`config.mk`:
```
export PLATFORM = asap7
export DESIGN_NAME = alu_exec_unit
export DESIGN_NICKNAME = d
export VERILOG_FILES = /design/src/rtl/alu_exec_unit.sv
export SDC_FILE = /design/constraint.sdc
export NUM_CORES = 1
export LEC_CHECK = 0
export BUFFER_PORTS_ARGS = -buffer_cell BUFx3_ASAP7_75t_R
export CELL_PAD_IN_SITES_DETAIL_PLACEMENT = 0
export CELL_PAD_IN_SITES_GLOBAL_PLACEMENT = 1
export CORE_MARGIN = 1
export CORE_UTILIZATION = 35
export CORNER = BC
export DETAILED_ROUTE_END_ITERATION = 10
export GPL_ROUTABILITY_DRIVEN = 0
export PLACE_DENSITY = 0.76
export SKIP_CTS_REPAIR_TIMING = 1
export SLEW_MARGIN = 15
export SYNTH_ARGS = -nofsm -noshare
export SYNTH_HDL_FRONTEND = slang
export SYNTH_SLANG_ARGS = --single-unit
```
`constraint.sdc`:
```
# times in ps, capacitances in fF
create_clock -name clk -period 530 [get_ports clk]
set_input_delay 106 -clock clk [delete_from_list [all_inputs] [get_ports clk]]
set_output_delay 106 -clock clk [all_outputs]
set_load 0.5 [all_outputs]
```
`src/rtl/alu_exec_unit.sv`:
```
// alu_exec_unit: registered execute stage with ALU-control decode, ALU with zero/branch flag, and an independent adder
module alu_exec_unit #(
  parameter int WIDTH = 32
) (
  input  logic             clk,
  input  logic             rst,
  input  logic             en,
  input  logic [1:0]       aluop,
  input  logic [3:0]       sel,
  input  logic             bgez_or_bltz,
  input  logic [WIDTH-1:0] alu_a,
  input  logic [WIDTH-1:0] alu_b,
  input  logic [WIDTH-1:0] add_a,
  input  logic [WIDTH-1:0] add_b,
  output logic [3:0]       gout,
  output logic [WIDTH-1:0] alu_result,
  output logic             zout,
  output logic [WIDTH-1:0] add_sum
);
  localparam logic [3:0] OP_AND  = 4'b0000;
  localparam logic [3:0] OP_OR   = 4'b0001;
  localparam logic [3:0] OP_ADD  = 4'b0010;
  localparam logic [3:0] OP_PASS = 4'b0011;
  localparam logic [3:0] OP_SUB  = 4'b0110;
  localparam logic [3:0] OP_SLT  = 4'b0111;
  localparam logic [3:0] OP_BGEZ = 4'b1000;
  localparam logic [3:0] OP_BLTZ = 4'b1001;
  localparam logic [3:0] OP_NOR  = 4'b1100;
  logic [3:0]       r_op, i_op, op;
  logic [WIDTH-1:0] res;
  logic             z, lt;
  always_comb begin
    r_op = sel == 4'b0010 ? OP_SUB :
           sel == 4'b0100 ? OP_AND :
           sel == 4'b0101 ? OP_OR  :
           sel == 4'b0111 ? OP_NOR :
           sel == 4'b1010 ? OP_SLT : OP_ADD;
    i_op = sel == 4'b1100 ? OP_AND  :
           sel == 4'b1101 ? OP_OR   :
           sel == 4'b1010 ? OP_SLT  :
           sel == 4'b0011 ? OP_PASS :
           sel == 4'b0001 ? (bgez_or_bltz ? OP_BGEZ : OP_BLTZ) : OP_ADD;
    op = aluop == 2'b00 ? OP_ADD :
         aluop == 2'b01 ? OP_SUB :
         aluop == 2'b10 ? r_op : i_op;
    lt = $signed(alu_a) < $signed(alu_b);
    res = op == OP_AND ? alu_a & alu_b :
          op == OP_OR  ? alu_a | alu_b :
          op == OP_ADD ? alu_a + alu_b :
          op == OP_SUB ? alu_a - alu_b :
          op == OP_SLT ? {{(WIDTH-1){1'b0}}, lt} :
          op == OP_NOR ? ~(alu_a | alu_b) : alu_a;
    z = op == OP_BGEZ ? ~alu_a[WIDTH-1] :
        op == OP_BLTZ ? alu_a[WIDTH-1] : res == '0;
  end
  always_ff @(posedge clk) begin
    if (rst) begin
      gout       <= '0;
      alu_result <= '0;
      zout       <= 1'b0;
      add_sum    <= '0;
    end else if (en) begin
      gout       <= op;
      alu_result <= res;
      zout       <= z;
      add_sum    <= add_a + add_b;
    end
  end
endmodule

```
==> impl_metrics.ini, run 1 <==
[outcome]
outcome = complete, no violations

[cells_and_area]
drive_gt1_share_pct = 54.8
design_area_sq_um = 184
final_cells = 1771
area_growth_pct = 14.0
fin_nets = 1750
diodes = 0

[sta]
max_slew.worst_pin.slew_ps = 155
slew_headroom_pct = 51.5
slew_violations = 0
setup_viol = 0
skew_ps = 0
fmax_mhz = 2070
min_period_ps = 484
finalCritPeriodShare_pct = 91.3
rsz0062_at_grt = no
fin_setup_tns_ps = 0
final_hold_viol_count = 0

[die]
start_util_pct = 35.3
die_h_um = 23.5
dieArea_sq_um = 551
rows = 79
fp.dieW_um = 23.5
io-pin-count = 207
core-area_sq_um = 457

[synth]
synth_commonest_cells = INVx1, AO21x1, NAND2x1
ys_seq_elements = 69
synthesis.nets = 1571
seq_area_frac_synth_pct = 12.5
netlist.area_leader.share_pct = 12.5
ys_warn_count = 1
ys_types = 52
synth_area_leader_cell = DFFHQNx1
synth_area_sq_um = 162
ys.flop_type = DFFHQNx1
yosysMostFrequentCell = INVx1
synth_area_leaders = DFFHQNx1, OA211x2, XOR2x2, XNOR2x2, AO21x1
async_flop_share_pct = 0
avgSynthCellArea_sq_um = 0.113
syn_inst = 1429

[clock_network]
cts_tree = built
cts_sinks = 69
clkSlewWorstSetupHoldPaths_ps = 12
clk_latency_ps = 43
clockBufferDepth = 2
h-tree-depth = 3
root_buffer = BUFx8
cts_buffers = 9

[grt]
grtUsageTotal_pct = 10.1
overflow = 0
grt_pass1_wl_mm = 7.03
grt_pass1_vias = 12458
grt_max_degree = 65

[pwr]
power.switching_mw = 0.385
p_leak_nw = 131
power_switching_share_pct = 35.0
power_density_mw_per_mm2 = 5980
peakVddDrop_mv = 2.57
sequentialPowerShare_pct = 21.0
comb_power_share_pct = 57.2
pwr-share-clk_pct = 21.8
p_int_mw = 0.715

[critical_path]
critical-path-top-delay-family = simple AND/OR/NAND/NOR gates
crit_arrival_ps = 518
cp_max_fo = 3
crit_top_cell = AND5x1
cp_slowest_cell = OA221x2
crit_path_start_kind = input port
required_ps = 564
end_kind = flop
cpPeakStageDelay_ps = 37
worstSetupPathType = in2reg
path_buf_inv = 1
cp_cell_sequence = BUFx3 > XOR2x2 > OR2x2 > OR3x1 > NOR3x1 > AOI211x1 > OA221x2 > OA21x2 > OA21x2 > OR3x1 > NAND2x1 > MAJx2 > FAx1 > OA211x2 > OAI21x1 > AND5x1 > AND5x1 > AND5x1 > AND4x1 > AO32x2

[drt]
drtIter0Drc = 401
vias = 14147
routed_via_density = 7.99
finalWirelength_mm = 4.77
first_pass_iters = 6
drc = 0
wire_per_inst_um = 2.69
ant_nets = 0

[job]
maxCapViolCount = 0

[placement]
dpl.hpwl_mm = 3.78
io_buffers = 206
place_inst = 1755
place_area_sq_um = 181

[worst_hold_path]
hp-class = reg2reg
-- final timing paths --
check / startpoint / to / slack (ps) / cells past startpoint
min reg2reg: alu_result[27]$_SDFFE_PP0P_ / alu_result[27]$_SDFFE_PP0P_ / 45 / 2
min: alu_result[27]$_SDFFE_PP0P_ / alu_result[27]$_SDFFE_PP0P_ / 45 / 2
max: alu_a[10] / zout$_SDFFE_PP0P_ / 46 / 20
max reg2reg: add_sum[31]$_SDFFE_PP0P_ / add_sum[31]$_SDFFE_PP0P_ / 443 / 3
-- cell usage in the layout, fill, tap and decap left out, types with 47 or more instances in the layout --
cell type and instances:
BUFx3 255, DFFHQNx1 69, OR3x1 53, AO21x1 125, OR2x2 47, OA211x2 112
AND2x2 106, INVx1 149, XNOR2x2 70, MAJx2 80, OA21x2 76, XOR2x2 74
NAND2x1 119
-- routing by layer --
layer,wire length [um],global-route usage (%),vias to the layer above
M1,-,-,5345
M2,1790,22.8,7756
M3,2270,20.2,911
M4,543,3.22,133
M5,173,2.71,2
M6,0,0,0
M7,0,0,-
-- layout make-up --
cell class,count,area [sq um]
Timing Repair Buffer,256,22.5
Sequential cell,69,20.1
Inverter,155,6.95
Tap cell,158,4.61
Clock buffer,14,2.87
Clock inverter,2,0.190
Fill cell,2369,273
Multi-Input combinational cell,1117,127
-- flip-flops by register name, indices dropped and copies added (netlist names) --
| signal | count |
|---|---|
| gout | 4 |
| zout | 1 |
| alu_result | 32 |
| add_sum | 32 |
-- worst min-delay path: cells and delay by family, from the launching register on --
kind,cells,cell delay [ps]
flip-flops,1,37
AO/OA/AOI/OAI,2,20
-- kinds of logic (layout without fill, tap and decap cells) --
group                    count (synthesis)  in the layout  synth area share (%)
AO/OA/AOI/OAI                          446            446                  32.1
AND/OR/NAND/NOR                        439            439                  24.7
buffers and inverters                  243            427                  8.94
XOR/XNOR                               148            148                  14.7
adder cells (fa/ha/maj)                 84             84                  7.00
flip-flops                              69             69                  12.5
-- stage by stage --
stage | hold slack [ps] | worst slack (ps) | util, % | total power, mW
after floorplan | 42.1 | -10.3 | - | 0.729
after global placement | 45.7 | 2.34 | 39.6 | 0.863
after detailed placement | 45.1 | -0.662 | 39.6 | 0.864
after CTS | 45.7 | 49.2 | 40.3 | 1.10
after global routing | 48.1 | 40.5 | 40.3 | 1.13
final | 45.4 | 46.2 | 40.3 | 1.10
-- power groups by stage --
stage	combinational [mW]	clock, mW	sequential, mW
2_1_floorplan	0.492	0	0.237
3_3_place_gp	0.625	0	0.237
6_report	0.629	0.240	0.232
5_1_grt	0.652	0.250	0.232
4_1_cts	0.628	0.243	0.232
3_5_place_dp	0.626	0	0.238
Power figures use the tool's default switching activity.
==> inputs of run 2 (changes only) <==
--- a/config.mk
+++ b/config.mk
@@ -13,7 +13,7 @@
 export CORNER = BC
 export DETAILED_ROUTE_END_ITERATION = 10
 export GPL_ROUTABILITY_DRIVEN = 0
-export PLACE_DENSITY = 0.76
+export PLACE_DENSITY = 0.73
 export SKIP_CTS_REPAIR_TIMING = 1
 export SLEW_MARGIN = 15
 export SYNTH_ARGS = -nofsm -noshare
==> constraint.sdc (replaced) <==
# times in ps, capacitances in fF
create_clock -name clk -period 470 [get_ports clk]
set_input_delay 94 -clock clk [delete_from_list [all_inputs] [get_ports clk]]
set_output_delay 94 -clock clk [all_outputs]
set_load 0.5 [all_outputs]
==> impl_metrics.ini, run 2 (synthesis gave the netlist of run 1 again) <==
[drt]
first_pass_iters = 4
routed_via_density = 7.69
wl_m2_mm = 1.86
drtIter0Drc = 326
finalWirelength_mm = 4.80
ant_nets = 0
drc = 0
wire_per_inst_um = 2.57
m4_length_um = 460
m3WireLength_mm = 2.27
vias = 14350

[critical_path]
cp_max_fo = 2
crit_top_cell = AND5x1
crit_path_start_kind = input port
crit_arrival_ps = 498
end_kind = flop
cp_cell_sequence = BUFx3 > XOR2x2 > OR2x2 > OR3x1 > NOR3x1 > AOI211x1 > OA221x2 > OA21x2 > OA21x2 > OR3x1 > NAND2x1 > MAJx2 > FAx1 > OA211x2 > OAI21x1 > AND5x1 > AND5x1 > AND5x1 > AND4x1 > AO32x2
required_ps = 506
cpPeakStageDelay_ps = 34
cp_slowest_cell = OA221x2
worstSetupPathType = in2reg

[clock_network]
cts_sinks = 69
clk_latency_ps = 43
clockBufferDepth = 2
cts_buffers = 9
h-tree-depth = 3
cts_tree = built
root_buffer = BUFx8
clkSlewWorstSetupHoldPaths_ps = 14

[sta]
fin_ws_ps = 7.98
final_hold_viol_count = 0
skew_ps = 0
max_slew.worst_pin.slew_ps = 184
min_period_ps = 462
slew_violations = 0
fin_setup_tns_ps = 0
finalCritPeriodShare_pct = 98.3
setup_viol = 0
slew_headroom_pct = 42.7
fmax_mhz = 2160

[pwr]
p_leak_nw = 138
peakVddDrop_mv = 2.48
power_density_mw_per_mm2 = 6720

[grt]
overflow = 0
grt_pass1_wl_mm = 7.18
grtUsagem2_pct = 23.6
grt_pass1_vias = 12950
grt_use_m3_pct = 20.5
grtUsageTotal_pct = 10.3
globalRoutem4Util_pct = 2.73
grt_max_degree = 62
top_usage_layer = M2

[placement]
dpl.hpwl_mm = 3.91
preCtsSetupSlack_ps = -47.3
place_inst = 1850
io_buffers = 206

[cells_and_area]
diodes = 0
area_growth_pct = 19.4
reg_top3 = add_sum x32, alu_result x32, gout x4
drive_gt1_share_pct = 57.3
fin_nets = 1846
final_cells = 1867
final_cell_mix = BUFx3, INVx1, AO21x1
nFillCells = 2384
final_common_cell = BUFx3

[die]
core-area_sq_um = 457
io-pin-count = 207
fp.dieW_um = 23.5
die_h_um = 23.5
dieArea_sq_um = 551
start_util_pct = 35.3
rows = 79

[outcome]
outcome = complete, no violations

[job]
maxCapViolCount = 0

[worst_hold_path]
hp-class = reg2reg
[run 2: cell count changes in the layout (fill, tap and decap cells not counted)]
cell / before / now
BUFx3: 255 / 350
BUFx12: 1 / 2
BUFx2: 1 / 0
BUFx4f: 1 / 2
BUFx6f: 1 / 2
INVx3: 2 / 1
[run 2: worst max-delay path, delay by kind of cell]
family	cells	cell delay, ps
xor gates and xnor gates	1	19
adders and majority gates	2	33
AOI/OAI and AO/OA	7	147
and+or+nand+nor	9	190
buffers and inverters	1	11
[run 2: report_power, final]
group	leakage [nW]	internal [mW]	total, mW	switching, mW
clock	3.01	0.184	0.289	0.105
sequential	11.1	0.251	0.261	0.0104
combinational	124	0.417	0.746	0.328
[run 2: metal layers]
layer,part of all wire [%],vias up
M7,0,-
M6,0,0
M5,4.3,2
M4,9.6,134
M3,47,830
M2,39,7847
M1,-,5537
[run 2: cell type report]
cell class                      instances  area [sq um]  share of cell area, %
Multi-Input combinational cell       1117           127                   65.8
Timing Repair Buffer                  352          30.9                   16.0
Sequential cell                        69          20.1                   10.4
Inverter                              155          6.95                   3.61
Tap cell                              158          4.61                   2.39
Clock buffer                           15          3.15                   1.63
Clock inverter                          1         0.117                 0.0605
[run 2: final timing paths]
| kind | from | end | slack [ps] | cells after the start |
|---|---|---|---|---|
| setup / recovery | alu_a[10] | zout$_SDFFE_PP0P_ | 8 | 20 |
| hold reg to reg | add_sum[30]$_SDFFE_PP0P_ | add_sum[30]$_SDFFE_PP0P_ | 44 | 2 |
| hold / removal | add_sum[30]$_SDFFE_PP0P_ | add_sum[30]$_SDFFE_PP0P_ | 44 | 2 |
| setup reg to reg | add_sum[31]$_SDFFE_PP0P_ | add_sum[31]$_SDFFE_PP0P_ | 384 | 3 |
[run 2: per-stage QoR]
step	hold WS (ps)	utilization [%]	instance area, sq um	power, mW
floorplan	42.1	-	162	0.822
CTS	43.9	42.2	193	1.30
global route	45.6	42.2	193	1.33
finish	43.8	42.2	193	1.30
global placement	43.2	41.4	189	1.01
detailed placement	43.4	41.4	189	1.01
==> inputs of run 3 (changes only) <==
--- a/config.mk
+++ b/config.mk
@@ -14,6 +14,7 @@
 export DETAILED_ROUTE_END_ITERATION = 10
 export GPL_ROUTABILITY_DRIVEN = 0
 export PLACE_DENSITY = 0.73
+export RECOVER_POWER = 100
 export SKIP_CTS_REPAIR_TIMING = 1
 export SLEW_MARGIN = 15
 export SYNTH_ARGS = -nofsm -noshare
==> impl_metrics.ini, run 3 (synthesis gave the netlist of run 1 again) <==
[die]
core-area_sq_um = 457
io-pin-count = 207
dieArea_sq_um = 551
rows = 79
fp.dieW_um = 23.5
start_util_pct = 35.3
die_h_um = 23.5

[placement]
place_inst = 1850
dpl.hpwl_mm = 3.91
io_buffers = 206
place_area_sq_um = 189

[sta]
slew_violations = 0
rsz0062_at_grt = no
fmax_mhz = 2170
skew_ps = 0
min_period_ps = 462
finalCritPeriodShare_pct = 98.2
max_slew.worst_pin.slew_ps = 234
final_hold_viol_count = 0
slew_headroom_pct = 26.8
setup_viol = 0

[worst_hold_path]
hp-start = add_sum[30]$_SDFFE_PP0P_
hp-class = reg2reg

[critical_path]
startpoint = alu_a[10]
r2r_start = add_sum[31]$_SDFFE_PP0P_
crit_path_start_kind = input port
crit_arrival_ps = 497
cp_max_fo = 2
end_kind = flop
worstSetupPathType = in2reg
required_ps = 505

[outcome]
outcome = complete, no violations

[clock_network]
cts_tree = built
cts_sinks = 69
clkSlewWorstSetupHoldPaths_ps = 14
clk_latency_ps = 43
clockBufferDepth = 2
cts_buffers = 9
h-tree-depth = 3
root_buffer = BUFx8

[drt]
vias = 14337
ant_nets = 0
drtIter0Drc = 324
finalWirelength_mm = 4.81
wire_per_inst_um = 2.57
drc = 0
first_pass_iters = 4
routed_via_density = 7.68

[cells_and_area]
drive_gt1_share_pct = 57.1
area_growth_pct = 18.4
final_cell_mix = BUFx3, INVx1, AO21x1
design_area_sq_um = 191
final_common_cell = BUFx3
reg_top3 = add_sum x32, alu_result x32, gout x4
fin_nets = 1846
final_cells = 1867
nFillCells = 2436
diodes = 0

[grt]
grt_pass1_vias = 12950
grt_max_degree = 62
grt_pass1_wl_mm = 7.18
overflow = 0
grtUsageTotal_pct = 10.3

[job]
maxCapViolCount = 0

[pwr]
power_density_mw_per_mm2 = 6720
peakVddDrop_mv = 2.43
p_leak_nw = 135
run 3: cell types whose count changed in the layout (fill, tap and decap cells not counted), moves of 2 or more:
cell,before,now
BUFx2,0,87
INVx1,149,151
BUFx3,350,263
AO21x1,125,127
AO21x2,2,0
run 3: per-stage QoR:
step | power [mW] | setup slack [ps] | hold slack, ps | utilization, % | TNS, ps
floorplan | 0.822 | -58.3 | 42.1 | - | -60.5
global placement | 1.01 | -44.5 | 43.2 | 41.4 | -44.5
global route | 1.32 | 0.217 | 45.6 | 41.8 | 0
finish | 1.28 | 8.38 | 43.8 | 41.8 | 0
detailed placement | 1.01 | -47.3 | 43.4 | 41.4 | -47.3
CTS | 1.30 | 4.92 | 43.9 | 42.2 | 0
run 3: power breakdown:
| group | switching, mW | internal, mW |
|---|---|---|
| registers | 0.0104 | 0.251 |
| clock network | 0.106 | 0.184 |
| logic | 0.327 | 0.407 |
| total | 0.443 | 0.841 |
run 3: worst paths after layout:
kind | end | slack, ps | cells past startpoint
worst max-delay path | zout$_SDFFE_PP0P_ | 8 | 20
worst max register to register | add_sum[31]$_SDFFE_PP0P_ | 384 | 3
worst min register to register | add_sum[30]$_SDFFE_PP0P_ | 44 | 2
worst min-delay path | add_sum[30]$_SDFFE_PP0P_ | 44 | 2
run 3: routing by layer:
metal	track usage, %	routed length, um	vias to the layer above
M7	0	0	-
M6	0	0	0
M5	3.10	200	2
M4	2.73	452	131
M3	20.5	2290	826
M2	23.6	1870	7842
M1	-	-	5536
run 3: cell type report:
| type | instances | area (sq um) | share of cell area [%] |
|---|---|---|---|
| multi-input cells | 1117 | 127 | 66.3 |
| well taps | 158 | 4.61 | 2.41 |
| clock inverters | 1 | 0.117 | 0.0610 |
| flip-flops and latches | 69 | 20.1 | 10.5 |
| clock buffers | 15 | 3.15 | 1.65 |
| inverters | 155 | 6.88 | 3.60 |
| repair buffers | 352 | 29.6 | 15.5 |
run 3: worst max-delay path: stages:
cell and delay (ps):
BUFx3 11, XOR2x2 20, OR2x2 17, OR3x1 27
NOR3x1 12, AOI211x1 19, OA221x2 34, OA21x2 19
OA21x2 18, OR3x1 21, NAND2x1 10, MAJx2 20
FAx1 13, OA211x2 25, OAI21x1 11, AND5x1 27
AND5x1 28, AND5x1 27, AND4x1 21, AO32x2 20
